<file path="src/rtl/tone_freq_detector_pkg.sv">
// Shared constants and helpers for the tone frequency detector.
//   MIDPOINT   : offset-binary zero level of the audio samples
//   PHASE_BITS : phase accumulator width of the tone generator (2^24 = one cycle)
//   QUOT_W     : divider quotient width
//   sat16()    : clamp a quotient to the 16-bit phase-increment range
package tone_freq_detector_pkg;

    localparam logic [15:0] MIDPOINT   = 16'h8000;
    localparam int          PHASE_BITS = 24;
    localparam int          QUOT_W     = 32;

    function automatic logic [15:0] sat16(input logic [QUOT_W-1:0] q);
        return (|q[QUOT_W-1:16]) ? 16'hFFFF : q[15:0];
    endfunction

endpackage

</file>
<file path="src/rtl/tone_freq_detector_if.sv">
// Sample-in / measurement-out bundle of the tone frequency detector.
//   din_valid, din : qualified offset-binary sample stream (master -> slave)
//   tone_freq      : last measured phase increment        (slave -> master)
//   freq_valid     : one-cycle strobe on tone_freq update
//   locked         : nonzero measurements are being produced
//   busy           : divider running
interface tone_freq_detector_if;
    logic        din_valid;
    logic [15:0] din;
    logic [15:0] tone_freq;
    logic        freq_valid;
    logic        locked;
    logic        busy;

    modport master (output din_valid, din,
                    input  tone_freq, freq_valid, locked, busy);
    modport slave  (input  din_valid, din,
                    output tone_freq, freq_valid, locked, busy);
endinterface

</file>
<file path="src/rtl/tone_freq_detector_divider.sv">
// seq_divider_restoring: unsigned restoring divider, one quotient bit per cycle.
//   clk, rst_n : clock, async active-low reset
//   start      : load operands (ignored while busy)
//   abort      : drop the divide in progress, no done pulse
//   dividend   : N_W-bit numerator,  divisor : D_W-bit denominator (nonzero)
//   busy       : high for N_W cycles starting the cycle after start
//   done       : one-cycle pulse after the last iteration, quotient valid then
module seq_divider_restoring #(
    parameter int N_W = 32,
    parameter int D_W = 28
) (
    input  logic           clk,
    input  logic           rst_n,
    input  logic           start,
    input  logic           abort,
    input  logic [N_W-1:0] dividend,
    input  logic [D_W-1:0] divisor,
    output logic           busy,
    output logic           done,
    output logic [N_W-1:0] quotient
);
    localparam int CB = $clog2(N_W);

    logic [CB-1:0]  cnt;
    logic [D_W-1:0] den;
    logic [D_W-1:0] rem;
    // quo starts as the dividend; each iteration shifts one dividend bit out
    // of the top into the partial remainder and one quotient bit in at the bottom.
    logic [N_W-1:0] quo;
    logic [D_W:0]   rem_sh;
    logic           ge;

    assign rem_sh   = {rem, quo[N_W-1]};
    assign ge       = rem_sh >= {1'b0, den};
    assign quotient = quo;

    always_ff @(posedge clk or negedge rst_n) begin
        if (!rst_n) begin
            busy <= 1'b0;
            done <= 1'b0;
            cnt  <= '0;
            den  <= '0;
            rem  <= '0;
            quo  <= '0;
        end else begin
            done <= 1'b0;
            if (abort) begin
                busy <= 1'b0;
            end else if (start && !busy) begin
                busy <= 1'b1;
                cnt  <= '0;
                den  <= divisor;
                rem  <= '0;
                quo  <= dividend;
            end else if (busy) begin
                // remainder stays below den, so it always fits back in D_W bits
                rem <= ge ? D_W'(rem_sh - {1'b0, den}) : D_W'(rem_sh);
                quo <= {quo[N_W-2:0], ge};
                cnt <= cnt + CB'(1);
                if (cnt == CB'(N_W - 1)) begin
                    busy <= 1'b0;
                    done <= 1'b1;
                end
            end
        end
    end
endmodule

</file>
<file path="src/rtl/tone_freq_detector.sv">
// Pitch meter: reports tone_freq = PERIODS * 2^24 / (cycles spanned by PERIODS
// signal periods), the phase increment the tone generator would need.
//   clk, rst_n : clock, async active-low reset
//   bus        : slave side of tone_freq_detector_if (samples in, result out)
// Rising zero crossings with hysteresis delimit the periods; a window of
// PERIODS crossings is timed in clk cycles and handed to a sequential divider.
module tone_freq_detector
    import tone_freq_detector_pkg::*;
#(
    parameter int unsigned PERIODS = 4,
    parameter logic [15:0] HYST    = 16'd1024,
    parameter int unsigned CNT_W   = 28
) (
    input  logic clk,
    input  logic rst_n,
    tone_freq_detector_if.slave bus
);
    localparam logic [0:0] S_IDLE    = 1'b0;
    localparam logic [0:0] S_MEASURE = 1'b1;

    localparam logic [15:0]       ARM_TH    = MIDPOINT - HYST;
    localparam logic [15:0]       FIRE_TH   = MIDPOINT + HYST;
    localparam logic [CNT_W-1:0]  CYC_MAX   = '1;
    localparam logic [7:0]        PCNT_LAST = 8'(PERIODS - 1);
    localparam logic [QUOT_W-1:0] DIVIDEND  = QUOT_W'(PERIODS) << PHASE_BITS;

    logic [0:0]        state;
    logic              armed;
    logic [CNT_W-1:0]  cyc;
    logic [7:0]        pcnt;
    logic              xing;
    logic              timeout;
    logic              win_end;
    logic              div_busy;
    logic              div_done;
    logic [QUOT_W-1:0] div_quot;
    logic [15:0]       tone_freq_r;
    logic              freq_valid_r;
    logic              locked_r;

    // ---- crossing detector ----
    assign xing = bus.din_valid && armed && (bus.din >= FIRE_TH);

    always_ff @(posedge clk or negedge rst_n) begin
        if (!rst_n)
            armed <= 1'b0;
        else if (bus.din_valid) begin
            if (bus.din <= ARM_TH)
                armed <= 1'b1;
            else if (xing)
                armed <= 1'b0;
        end
    end

    // ---- window FSM ----
    // Timeout outranks any crossing in the same cycle, so it also masks win_end.
    assign timeout = (state == S_MEASURE) && (cyc == CYC_MAX);
    assign win_end = (state == S_MEASURE) && xing && (pcnt == PCNT_LAST) && !timeout;

    always_ff @(posedge clk or negedge rst_n) begin
        if (!rst_n) begin
            state <= S_IDLE;
            cyc   <= '0;
            pcnt  <= '0;
        end else begin
            case (state)
                S_IDLE: begin
                    if (xing) begin
                        state <= S_MEASURE;
                        cyc   <= '0;
                        pcnt  <= '0;
                    end
                end
                default: begin
                    if (timeout) begin
                        state <= S_IDLE;
                    end else if (win_end) begin
                        // the closing crossing also opens the next window
                        cyc  <= '0;
                        pcnt <= '0;
                    end else begin
                        cyc <= cyc + CNT_W'(1);
                        if (xing)
                            pcnt <= pcnt + 8'd1;
                    end
                end
            endcase
        end
    end

    // ---- divider ----
    // A window ending while the divider is busy is simply not launched.
    // done arrives a cycle after busy drops, so a window ending on the
    // finishing cycle sees busy low and is accepted.
    seq_divider_restoring #(
        .N_W (QUOT_W),
        .D_W (CNT_W)
    ) u_div (
        .clk      (clk),
        .rst_n    (rst_n),
        .start    (win_end),
        .abort    (timeout),
        .dividend (DIVIDEND),
        .divisor  (cyc + CNT_W'(1)),
        .busy     (div_busy),
        .done     (div_done),
        .quotient (div_quot)
    );

    // ---- result ----
    always_ff @(posedge clk or negedge rst_n) begin
        if (!rst_n) begin
            tone_freq_r  <= '0;
            freq_valid_r <= 1'b0;
            locked_r     <= 1'b0;
        end else begin
            freq_valid_r <= 1'b0;
            if (timeout) begin
                tone_freq_r  <= '0;
                freq_valid_r <= 1'b1;
                locked_r     <= 1'b0;
            end else if (div_done) begin
                tone_freq_r  <= sat16(div_quot);
                freq_valid_r <= 1'b1;
                if (div_quot != '0)
                    locked_r <= 1'b1;
            end
        end
    end

    assign bus.tone_freq  = tone_freq_r;
    assign bus.freq_valid = freq_valid_r;
    assign bus.locked     = locked_r;
    assign bus.busy       = div_busy;
endmodule

</file>
<file path="src/flat_wrapper.sv">
// flat-port wrapper written by rule: the top's interface ports become plain ports
module tone_freq_detector_flat import tone_freq_detector_pkg::*;
#(
    parameter int unsigned PERIODS = 4,
    parameter logic [15:0] HYST    = 16'd1024,
    parameter int unsigned CNT_W   = 28
)
  (clk, rst_n, bus_din_valid, bus_din, bus_tone_freq, bus_freq_valid, bus_locked, bus_busy);
  tone_freq_detector_if bus_i ();
  input  logic clk;
  input  logic rst_n;
  input wire logic [$bits(bus_i.din_valid)-1:0] bus_din_valid;
  input wire logic [$bits(bus_i.din)-1:0] bus_din;
  output wire logic [$bits(bus_i.tone_freq)-1:0] bus_tone_freq;
  output wire logic [$bits(bus_i.freq_valid)-1:0] bus_freq_valid;
  output wire logic [$bits(bus_i.locked)-1:0] bus_locked;
  output wire logic [$bits(bus_i.busy)-1:0] bus_busy;
  assign bus_i.din_valid = bus_din_valid;
  assign bus_i.din = bus_din;
  assign bus_tone_freq = bus_i.tone_freq;
  assign bus_freq_valid = bus_i.freq_valid;
  assign bus_locked = bus_i.locked;
  assign bus_busy = bus_i.busy;
  tone_freq_detector #(.PERIODS(PERIODS), .HYST(HYST), .CNT_W(CNT_W)) u_core (.clk(clk), .rst_n(rst_n), .bus(bus_i));
endmodule
</file>
<file path="config.mk">
export PLATFORM = ihp-sg13g2
export DESIGN_NAME = tone_freq_detector_flat
export DESIGN_NICKNAME = d
export VERILOG_FILES = /design/src/rtl/tone_freq_detector_pkg.sv /design/src/rtl/tone_freq_detector_if.sv /design/src/rtl/tone_freq_detector_divider.sv /design/src/rtl/tone_freq_detector.sv /design/src/flat_wrapper.sv
export SDC_FILE = /design/constraint.sdc
export NUM_CORES = 1
export LEC_CHECK = 0
export ABC_AREA = 1
export BUFFER_PORTS_ARGS = -buffer_cell sg13g2_buf_4
export CAP_MARGIN = 10
export CORE_MARGIN = 20
export CORE_UTILIZATION = 36
export CTS_BUF_LIST = sg13g2_buf_8 sg13g2_buf_16
export DETAILED_ROUTE_END_ITERATION = 6
export GPL_TIMING_DRIVEN = 0
export SLEW_MARGIN = 30
export SYNTH_ARGS = -nofsm -noshare
export SYNTH_HDL_FRONTEND = slang
export SYNTH_SLANG_ARGS = --single-unit
</file>
<file path="constraint.sdc">
create_clock -name clk -period 6.1 [get_ports clk]
set_clock_uncertainty 0.1 [all_clocks]
set_input_delay 0.61 -clock clk [delete_from_list [all_inputs] [get_ports clk]]
set_output_delay 0.61 -clock clk [all_outputs]
set_load 0.01 [all_outputs]
</file>
==> key figures, run 1 <==
Run status
  • Status: finished, violations left
  • Failing checks: fanout limit

Cells and area
  • Diode count: 0
  • Share of layout cells above drive strength 1: between 10% and 20%
  • Fin util: roughly 43%
  • Final nets: 1129
  • Layout area overhead: 17.4%

Clocking
  • Post-CTS Setup Bufs: 0
  • Hold buffers post-CTS: 0
  • Worst-path clk slew: ~0.03 ns
  • CTS resizes: 0
  • H-tree depth: 5
  • Clock tree buffer depth: 3
  • Root Buffer: buf_8
  • CTS buffer count: just under 50
  • CTS sink count: ~150
  • TritonCTS clock tree: built
  • Worst-skew pair later-pin latency: 0.38 ns

Timing
  • Tmin final: roughly 4.1 ns
  • Fin. max-slew vios: 0
  • Pins over their fanout limit: 1
  • Fin Hold WS: between 0.15 and 0.2 ns
  • Final setup fails: 0
  • RSZ-0062 raised after global routing: no
  • Setup_tns: 0 ns
  • Slew HR: between 80 and 90%
  • Fmax: ~240 MHz
  • Final Hold Viols: 0
  • Fin crit share: approximately two thirds
  • Worst-Margin Slew: roughly 0.33 ns

Setup path
  • Worst path required time: 6.24 ns
  • CP Class: reg -> reg
  • CP max stage delay: roughly 0.27 ns
  • Critical path's top delay family: simple AND/OR/NAND/NOR gates
  • Worst Path Arrival: approximately 4.3 ns
  • Slowest cell on the critical path: buf_1
  • Crit path launch type: register
  • Crit Path Max Fanout: 8
  • CP most frequent cell: nand2_2
  • Worst path bufs/invs: 7
  • Worst Setup End Kind: register

Yosys
  • Post-synthesis instance total: 960
  • Distinct cells, synth: 28
  • Top-count cell post-synth: nand2_1
  • Post-synth top flop: dfrbpq_1
  • Synth top area cells: dfrbpq_1, nand2_1, o21ai_1, xnor2_1, a21oi_1
  • Ys Warns: 1
  • Yosys reg bits: roughly 150
  • Post-synth top area cell: dfrbpq_1
  • Synth top area share: about half
  • Synth cell count leaders: nand2_1, dfrbpq_1, o21ai_1
  • Synth Area per Inst: about 15 um2
  • Synthesized Nets: around 980
  • Sequential fraction of the synthesis area: between 50% and 60%
  • Cell Area, Synth: between 10000 and 15000 um2

Die
  • Chip height: about 240 um
  • Initial Util: between 30% and 40%
  • CORE AREA: 39500 um2
  • Tap Cells: 0
  • # rows: 52
  • Die width: about 240 um
  • Die ar.: about 58000 um2
  • IO Pins: 38

Place
  • Post-detail-place hpwl: 20100 um
  • Port-buffer cells: 37
  • Gpl congestion: between 0.4 and 0.5

GRT
  • GRT Overall Usage: between 6 and 7%
  • Initial antenna violation count: 0
  • Vias in the first global route: between 6000 and 7000
  • Largest net degree at the start of global routing: 17
  • GRT overflow: 0
  • First-pass GRT wire length: 42400 um

Routing
  • Pre-antenna DRT Iters: 4
  • Drt first-iter violations: roughly 390
  • Via Count: around 6700
  • Post-route ant nets: 0
  • Number of vias per cell: 5.99
  • Avg WL per Cell: roughly 24 um
  • Final wirelength: 26500 um
  • DRC: 0

Run
  • Max-Cap Viols: 0

Power
  • Static leakage: 1510 nW
  • Total power: approximately 0.0040 W
  • VDD IR max: roughly 0.0062 V
  • Cell area power density: 231 nW/um2

Hold path
  • HP Class: reg -> reg
-- final cells by class --
| type | instances | area [um2] |
|---|---|---|
| multi-input combinational | 676 | 6100 |
| timing repair buffer | 99 | 987 |
| buffer | 39 | 577 |
| fill | 2374 | 22400 |
| clock inverter | 9 | 49.0 |
| clock buffer | 49 | 1500 |
| inverter | 94 | 526 |
| sequential | 151 | 7400 |
-- layer usage --
metal,part of all wire [%],GRT usage (%),vias to the layer above,wire [um]
Metal5,0.015,0,-,4
Metal4,3.8,0.0750,2,1010
Metal3,40,9.03,161,10700
Metal2,56,16.4,3000,14800
Metal1,-,-,3526,-
-- cell families (layout without fill, tap and decap cells) --
kind of cell / after synthesis / in the layout / synth area share, %
buffers and inverters: 133 / 290 / 7.56
XOR/XNOR: 59 / 59 / 5.87
AO/OA/AOI/OAI: 210 / 210 / 13.1
AND/OR/NAND/NOR: 407 / 407 / 22.8
flip-flops: 151 / 151 / 50.7
-- state kept, by name, summed over array words and instances, names as in the netlist --
signal / count
u_core.u_div.done: 1
u_core.u_div.busy: 1
u_core.pcnt: 8
u_core.cyc: 28
u_core.u_div.cnt: 5
u_core.bus.locked: 1
u_core.bus.freq_valid: 1
u_core.state: 1
u_core.u_div.rem: 28
u_core.bus.tone_freq: 16
u_core.u_div.quotient: 32
u_core.u_div.den: 28
u_core.armed: 1
-- metrics by stage --
stage,cells,setup slack [ns],instance area [um2]
final,1117,1.96,17100
after global routing,1117,1.56,17100
after CTS,1117,1.91,17100
after detailed placement,1059,1.94,15600
after global placement,997,2.65,15100
after floorplan,960,3.18,14600
-- layout by cell type, fill, tap and decap left out, types with 10 or more instances in the layout --
cell type	n
nand2_1	222
dfrbpq_1	151
o21ai_1	147
inv_1	99
buf_1	80
a21oi_1	62
nor2_1	50
xnor2_1	44
buf_8	42
buf_4	40
nand2_2	34
nand2b_1	21
buf_16	19
nand3_1	17
xor2_1	15
nor3_1	14
nor2b_1	14
nor2_2	10
-- final timing paths --
| path | from | endpoint | slack [ns] | cells past startpoint |
|---|---|---|---|---|
| worst max-delay path | u_core.cyc[0]$_DFFE_PN0P_ | u_core.u_div.rem[27]$_DFFE_PN0P_ | 1.96 | 39 |
| worst max register to register | u_core.cyc[0]$_DFFE_PN0P_ | u_core.u_div.rem[27]$_DFFE_PN0P_ | 1.96 | 39 |
| max in group asynchronous | rst_n | u_core.pcnt[0]$_DFFE_PN0P_ | 4.59 | 5 |
| worst min register to register | u_core.u_div.quotient[30]$_DFFE_PN0P_ | u_core.u_div.quotient[31]$_DFFE_PN0P_ | 0.19 | 2 |
| worst min-delay path | u_core.u_div.quotient[30]$_DFFE_PN0P_ | u_core.u_div.quotient[31]$_DFFE_PN0P_ | 0.19 | 2 |
| min in group asynchronous | rst_n | u_core.u_div.rem[9]$_DFFE_PN0P_ | 0.69 | 3 |
-- worst reg2reg max path, delay by kind of cell, from the launching register on --
family	cells	stage delay (ns)
compound gates	1	0.05
buf+inv	7	1.00
flops	1	0.24
simple gates	31	2.61
-- power by group --
| group | switching, W | internal (W) |
|---|---|---|
| Combinational | 0.000600 | 0.000445 |
| Clock | 0.000352 | 0.000781 |
| Sequential | 0.000120 | 0.00166 |
Note: power is estimated with default switching activity, not from simulation.
==> run 2, diff against run 1 <==
==> constraint.sdc (replaced) <==
create_clock -name clk -period 3.9 [get_ports clk]
set_clock_uncertainty 0.1 [all_clocks]
set_input_delay 0.39 -clock clk [delete_from_list [all_inputs] [get_ports clk]]
set_output_delay 0.39 -clock clk [all_outputs]
set_load 0.01 [all_outputs]
==> run 2 against run 1 <==
Compared with the run above:
- the run still ends with fanout limit unresolved
- hold slack got worse by 0.081 ns
- utilization rose by 0.28 points
- register-to-register slack lost 1.6 ns
- first-iteration DRC count is 6.9% lower
- sequential share of layout area is 0.27 points lower
- via count fell by 0.31%
- total power up 57%
- non-clock buffer count grew 4
- die area unchanged
- critical path type unchanged
- critical path depth grew 1
- fmax up 16%
- global-route usage is essentially flat
==> key figures, run 2 (synthesized netlist as in run 1, its figures left out) <==
GRT
  • Initial antenna violation count: 0 (unchanged)
  • Largest net degree at the start of global routing: 17 (unchanged)
  • Vias in the first global route: 6627 (was 6616)
  • GRT overflow: 0 (unchanged)
  • First-pass GRT wire length: 42600 um (was 42400 um)
  • GRT Overall Usage: 6.20% (was 6.16%)

Routing
  • Via Count: 6668 (was 6689)
  • Post-route ant nets: 0 (unchanged)
  • Final wirelength: 26700 um (was 26500 um)
  • DRC: 0 (unchanged)
  • Number of vias per cell: 5.95 (was 5.99)
  • Pre-antenna DRT Iters: 4 (unchanged)
  • Drt first-iter violations: 367 (was 394)
  • Avg WL per Cell: 23.8 um (was 23.7 um)

Clocking
  • H-tree depth: 5 (unchanged)
  • Worst-skew pair later-pin latency: 0.38 ns (about the same)
  • TritonCTS clock tree: built (unchanged)
  • Clock tree buffer depth: 3 (unchanged)
  • Worst-path clk slew: 0.03 ns (about the same)
  • CTS sink count: 151 (unchanged)
  • CTS buffer count: 49 (unchanged)
  • Root Buffer: buf_8 (unchanged)

Die
  • Die ar.: 58300 um2 (unchanged)
  • # rows: 52 (unchanged)
  • CORE AREA: 39500 um2 (unchanged)
  • Initial Util: 36.9% (unchanged)
  • IO Pins: 38 (unchanged)
  • Chip height: 241 um (unchanged)
  • Die width: 241 um (unchanged)
  • Tap Cells: 0 (unchanged)

Cells and area
  • Post-route insts no fill: 1121 (was 1117)
  • Share of layout cells above drive strength 1: 15.8% (was 14.2%)
  • Layout area overhead: 18.2% (was 17.4%)
  • Diode count: 0 (unchanged)
  • Fin util: 43.6% (was 43.4%)
  • Final nets: 1133 (was 1129)
  • Most common cell after layout, fill and taps aside: nand2_1 (unchanged)
  • Max reg flops: 32 (unchanged)
  • Most frequent cells in the layout: nand2_1, dfrbpq_1, o21ai_1, inv_1, buf_1 (unchanged)

Timing
  • Tmin final: 3.56 ns (was 4.14 ns)
  • Final Hold Viols: 0 (unchanged)
  • Worst-Margin Slew: 0.319 ns (was 0.329 ns)
  • Slew HR: 87.3% (was 86.9%)
  • Fin crit share: 91.3% (was 67.9%)
  • Final setup fails: 0 (unchanged)
  • Fin. max-slew vios: 0 (unchanged)
  • Fmax: 281 MHz (was 242 MHz)
  • Fin Hold WS: 0.106 ns (was 0.188 ns)
  • Pins over their fanout limit: 1 (unchanged)

Setup path
  • Reg2reg setup slack: 0.34 ns (was 1.96 ns)
  • Worst Path Arrival: 3.69 ns (was 4.27 ns)
  • Crit path launch type: register (unchanged)
  • CP Class: reg -> reg (unchanged)
  • Worst Setup End Kind: register (unchanged)
  • CP startpoint: u_core.cyc[0]$_DFFE_PN0P_ (unchanged)
  • Reg-to-reg startpoint: u_core.cyc[0]$_DFFE_PN0P_ (unchanged)
  • CP most frequent cell: nand2_2 (unchanged)
  • Worst path required time: 4.04 ns (was 6.24 ns)
  • CP max stage delay: 0.21 ns (was 0.27 ns)
  • Slowest cell on the critical path: dfrbpq_2 (was buf_1)
  • Reg2Reg Depth: 40 (was 39)
  • Crit Path Max Fanout: 8 (unchanged)
  • RR Endpoint: u_core.u_div.cnt[4]$_DFFE_PN0P_ (was u_core.u_div.rem[27]$_DFFE_PN0P_)

Place
  • Post-detail-place hpwl: 20100 um (unchanged)
  • Gpl congestion: 0.462 (unchanged)
  • Post-Place Cells: 1059 (unchanged)
  • Port-buffer cells: 37 (unchanged)

Power
  • Static leakage: 1500 nW (was 1510 nW)
  • VDD IR max: 0.00955 V (was 0.00616 V)
  • Cell area power density: 361 nW/um2 (was 231 nW/um2)
  • Total power: 0.00623 W (was 0.00396 W)

Hold path
  • Critical hold path startpoint: bus_din_valid (was u_core.u_div.quotient[30]$_DFFE_PN0P_)
  • Worst Hold Depth: 3 (was 2)
  • Worst min-delay path endpoint: u_core.armed$_DFFE_PN0P_ (was u_core.u_div.quotient[31]$_DFFE_PN0P_)
  • HP Class: in -> reg (was reg -> reg)

Run status
  • Failing checks: fanout limit (unchanged)
  • Status: finished, violations left (unchanged)

Run
  • Max-Cap Viols: 0 (unchanged)
-- run 2: how the worst max path moves through the flow --
| stage | end | slack (ns) |
|---|---|---|
| after floorplan | u_core.u_div.quotient[13]$_DFFE_PN0P_ | 0.98 |
| after global placement | u_core.cyc[22]$_DFFE_PN0P_ | 0.45 |
| after detailed placement | u_core.u_div.rem[23]$_DFFE_PN0P_ | -0.26 |
| after CTS | u_core.u_div.quotient[0]$_DFFE_PN0P_ | 0.03 |
| after global routing | u_core.u_div.den[24]$_DFFE_PN0P_ | -0.01 |
| final | u_core.u_div.cnt[4]$_DFFE_PN0P_ | 0.34 |
-- run 2: per-layer routing --
layer	wire length [um]	share of wire, %	vias to the layer above	track usage, %
Metal3	10800	41	151	9.10
Metal2	14800	56	2984	16.4
Metal4	1040	3.9	0	0.0750
Metal1	-	-	3533	-
Metal5	0	0	-	0
-- run 2: repair_timing --
item	CTS	global route
setup buffers	2	2
hold buffers	0	0
pin swaps	0	4
hold endpoints to repair	0	0
setup endpoints to repair	55	75
gates resized for setup	2	22
-- run 2: through the flow --
step | TNS (ns) | worst slack (ns) | cell area (um2)
6_report | 0 | 0.341 | 17300
5_1_grt | -0.0350 | -0.0110 | 17300
4_1_cts | 0 | 0.0285 | 17200
3_5_place_dp | -3.99 | -0.260 | 15600
3_3_place_gp | 0 | 0.446 | 15100
2_1_floorplan | 0 | 0.975 | 14600
-- run 2: layout make-up --
| cell class | count | area [um2] |
|---|---|---|
| buffer | 39 | 577 |
| sequential | 151 | 7400 |
| inverter | 94 | 526 |
| clock buffer | 49 | 1500 |
| fill | 2361 | 22300 |
| multi-input combinational | 676 | 6100 |
| timing repair buffer | 103 | 1090 |
| clock inverter | 9 | 49.0 |
-- run 2: worst max-delay path: cells and delay by family (launching register included) --
family / cells / cell delay, ns
buf+inv: 8 / 0.65
simple gates: 31 / 2.39
flops: 1 / 0.21
compound gates: 1 / 0.04
-- run 2: power breakdown --
group	switching (W)	internal, W
Combinational	0.000942	0.000722
Clock	0.000552	0.00122
Sequential	0.000189	0.00260
==> run 3, diff against run 2 <==
--- a/config.mk
+++ b/config.mk
@@ -12,7 +12,8 @@
 export CORE_UTILIZATION = 36
 export CTS_BUF_LIST = sg13g2_buf_8 sg13g2_buf_16
 export DETAILED_ROUTE_END_ITERATION = 6
-export GPL_TIMING_DRIVEN = 0
+export GPL_TIMING_DRIVEN = 1
+export HOLD_SLACK_MARGIN = 0.15
 export SLEW_MARGIN = 30
 export SYNTH_ARGS = -nofsm -noshare
 export SYNTH_HDL_FRONTEND = slang
==> run 3 against run 2 <==
Compared with the run above:
- the run still ends with fanout limit unresolved
- clock power barely moved
- first-iteration DRC count decreased by 32%
- sequential cell count did not move
- via count shrank 5.1%
- routed wire length down 12%
- critical path type unchanged
- critical endpoint is now u_core.u_div.den[11]$_DFFE_PN0P_
- largest cell class unchanged
- highest routed layer unchanged
==> key figures, run 3 (synthesized netlist as in run 1, its figures left out) <==
Routing
  • Metal2 WL: 13000 um (was 14800 um)
  • Drt first-iter violations: 248 (was 367)
  • Final wirelength: 23600 um (was 26700 um)
  • DRC: 0 (unchanged)
  • Pre-antenna DRT Iters: 6 (was 4)
  • Post-route ant nets: 0 (unchanged)
  • Number of vias per cell: 5.78 (was 5.95)
  • Via Count: 6331 (was 6668)
  • DR WL Metal4: 347 um (was 1040 um)
  • Metal3 WL post-DR: 10300 um (was 10800 um)
  • Avg WL per Cell: 21.5 um (was 23.8 um)

Clocking
  • Post-CTS Setup Bufs: 0 (was 2)
  • CTS buffer count: 49 (unchanged)
  • Worst-skew pair later-pin latency: 0.37 ns (was 0.38 ns)
  • TritonCTS clock tree: built (unchanged)
  • Root Buffer: buf_8 (unchanged)
  • Worst-path clk slew: 0.03 ns (about the same)
  • CTS sink count: 151 (unchanged)
  • Clock tree buffer depth: 3 (unchanged)
  • H-tree depth: 5 (unchanged)

Cells and area
  • Final nets: 1107 (was 1133)
  • Most frequent cells in the layout: nand2_1, dfrbpq_1, o21ai_1, inv_1, buf_1 (unchanged)
  • Most common cell after layout, fill and taps aside: nand2_1 (unchanged)
  • Diode count: 0 (unchanged)
  • Share of layout cells above drive strength 1: 12.8% (was 15.8%)
  • Layout area overhead: 14.5% (was 18.2%)
  • Fillers: 2421 (was 2361)
  • Max reg flops: 32 (unchanged)
  • Post-route insts no fill: 1095 (was 1121)

GRT
  • Largest net degree at the start of global routing: 17 (unchanged)
  • Initial antenna violation count: 0 (unchanged)
  • First-pass GRT wire length: 39500 um (was 42600 um)
  • GRT Overall Usage: 5.55% (was 6.20%)
  • GRT overflow: 0 (unchanged)
  • Vias in the first global route: 6650 (was 6627)

Die
  • Tap Cells: 0 (unchanged)
  • # rows: 52 (unchanged)
  • Initial Util: 36.9% (unchanged)
  • Die width: 241 um (unchanged)
  • IO Pins: 38 (unchanged)
  • CORE AREA: 39500 um2 (unchanged)
  • Die ar.: 58300 um2 (unchanged)
  • Chip height: 241 um (unchanged)

Timing
  • Setup_tns: 0 ns (unchanged)
  • PnR worst setup slack: 0.401 ns (was 0.341 ns)
  • Fmax: 286 MHz (was 281 MHz)
  • Final Hold Viols: 0 (unchanged)
  • Fin crit share: 89.7% (was 91.3%)
  • Slew HR: 88.6% (was 87.3%)
  • Tmin final: 3.50 ns (was 3.56 ns)
  • Worst-Margin Slew: 0.287 ns (was 0.319 ns)
  • Fin. max-slew vios: 0 (unchanged)
  • RSZ-0062 raised after global routing: no
  • Final setup fails: 0 (unchanged)
  • Pins over their fanout limit: 1 (unchanged)

Power
  • Total power: 0.00601 W (was 0.00623 W)
  • Reg power frac: 46.5% (was 44.8%)
  • VDD IR max: 0.00827 V (was 0.00955 V)
  • Static leakage: 1520 nW (was 1500 nW)
  • Cell area power density: 360 nW/um2 (was 361 nW/um2)
  • P_int: 0.00440 W (was 0.00454 W)
  • Switching power share of the total: 26.8% (was 27.0%)
  • Clock power frac: 29.2% (was 28.5%)
  • Net Switching: 0.00161 W (was 0.00168 W)
  • Comb power frac: 24.3% (was 26.7%)

Run
  • Max-Cap Viols: 0 (unchanged)

Setup path
  • Worst path required time: 4.04 ns (about the same)
  • Crit path launch type: register (unchanged)
  • CP most frequent cell: nand2_2 (unchanged)
  • Worst path bufs/invs: 3 (was 8)
  • Reg2Reg Depth: 34 (was 40)
  • CP max stage delay: 0.23 ns (was 0.21 ns)
  • Worst Path Arrival: 3.64 ns (was 3.69 ns)
  • Reg2reg setup slack: 0.40 ns (was 0.34 ns)
  • Worst Setup End Kind: register (unchanged)
  • Crit Path Max Fanout: 8 (unchanged)
  • Reg-to-reg startpoint: u_core.cyc[0]$_DFFE_PN0P_ (unchanged)
  • Slowest cell on the critical path: dfrbpq_1 (was dfrbpq_2)
  • RR Endpoint: u_core.u_div.den[11]$_DFFE_PN0P_ (was u_core.u_div.cnt[4]$_DFFE_PN0P_)
  • Critical path's top delay family: simple AND/OR/NAND/NOR gates (unchanged)
  • CP Class: reg -> reg (unchanged)

Place
  • Port-buffer cells: 37 (unchanged)
  • Gpl congestion: 0.462 (about the same)
  • Post-detail-place hpwl: 17900 um (was 20100 um)
  • Pre-CTS setup slack: 0.340 ns (was -0.260 ns)
  • Post-Place Cells: 1034 (was 1059)

Run status
  • Status: finished, violations left (unchanged)
  • Failing checks: fanout limit (unchanged)

Hold path
  • HP Class: reg -> reg (was in -> reg)
  • Worst min-delay path endpoint: u_core.u_div.quotient[25]$_DFFE_PN0P_ (was u_core.armed$_DFFE_PN0P_)
  • Critical hold path startpoint: u_core.u_div.quotient[24]$_DFFE_PN0P_ (was bus_din_valid)
  • Worst Hold Depth: 2 (was 3)
## run 3: worst register-to-register path: cells and delay by family, from the launching register on
kind | cells | stage delay [ns]
buf+inv | 3 | 0.51
flops | 1 | 0.23
simple gates | 30 | 2.48
compound gates | 1 | 0.04
## run 3: power groups by stage
stage	Clock, W	Combinational [W]	Sequential (W)
after floorplan	0	0.00123	0.00275
after global placement	0	0.00144	0.00281
after detailed placement	0	0.00146	0.00281
after CTS	0.00178	0.00147	0.00280
after global routing	0.00185	0.00166	0.00283
final	0.00176	0.00146	0.00280
## run 3: routing by layer
| metal | up-vias | global-route usage, % | share of wire, % |
|---|---|---|---|
| Metal2 | 2803 | 13.7 | 55 |
| Metal1 | 3472 | - | - |
| Metal3 | 56 | 8.98 | 44 |
| Metal5 | - | 0 | 0 |
| Metal4 | 0 | 0.0675 | 1.5 |
## run 3: final cells by class
class | count | area, um2 | share of cell area, %
flip-flops and latches | 151 | 7400 | 44.3
multi-input cells | 676 | 6100 | 36.5
clock buffers | 49 | 1500 | 9.00
repair buffers | 116 | 1140 | 6.83
inverters | 94 | 526 | 3.15
clock inverters | 9 | 49.0 | 0.293
## run 3: worst max path at each step
stage | from | to | slack [ns] | depth (start not counted)
detailed placement | u_core.cyc[0]$_DFFE_PN0P_ | u_core.cyc[11]$_DFFE_PN0P_ | 0.34 | 34
global placement | u_core.cyc[0]$_DFFE_PN0P_ | u_core.cyc[11]$_DFFE_PN0P_ | 0.47 | 34
floorplan | u_core.cyc[0]$_DFFE_PN0P_ | u_core.u_div.quotient[13]$_DFFE_PN0P_ | 0.98 | 37
finish | u_core.cyc[0]$_DFFE_PN0P_ | u_core.u_div.den[11]$_DFFE_PN0P_ | 0.40 | 34
CTS | u_core.cyc[0]$_DFFE_PN0P_ | u_core.cyc[11]$_DFFE_PN0P_ | 0.34 | 34
global route | u_core.cyc[0]$_DFFE_PN0P_ | u_core.u_div.den[12]$_DFFE_PN0P_ | 0.0001 | 34
## run 3: repair_timing
item / CTS / global route
endpoints found under the setup margin: 0 / 7
hold endpoints to repair: 2 / 0
hold buffers: 3 / 0
resized for setup: 0 / 1
## run 3: metrics by stage
stage	cell area (um2)	hold WS, ns	util (%)
2_1_floorplan	14600	0.168	-
3_3_place_gp	15100	0.173	38.2
3_5_place_dp	15100	0.178	38.2
4_1_cts	16700	0.171	42.3
5_1_grt	16700	0.162	42.3
6_report	16700	0.181	42.3
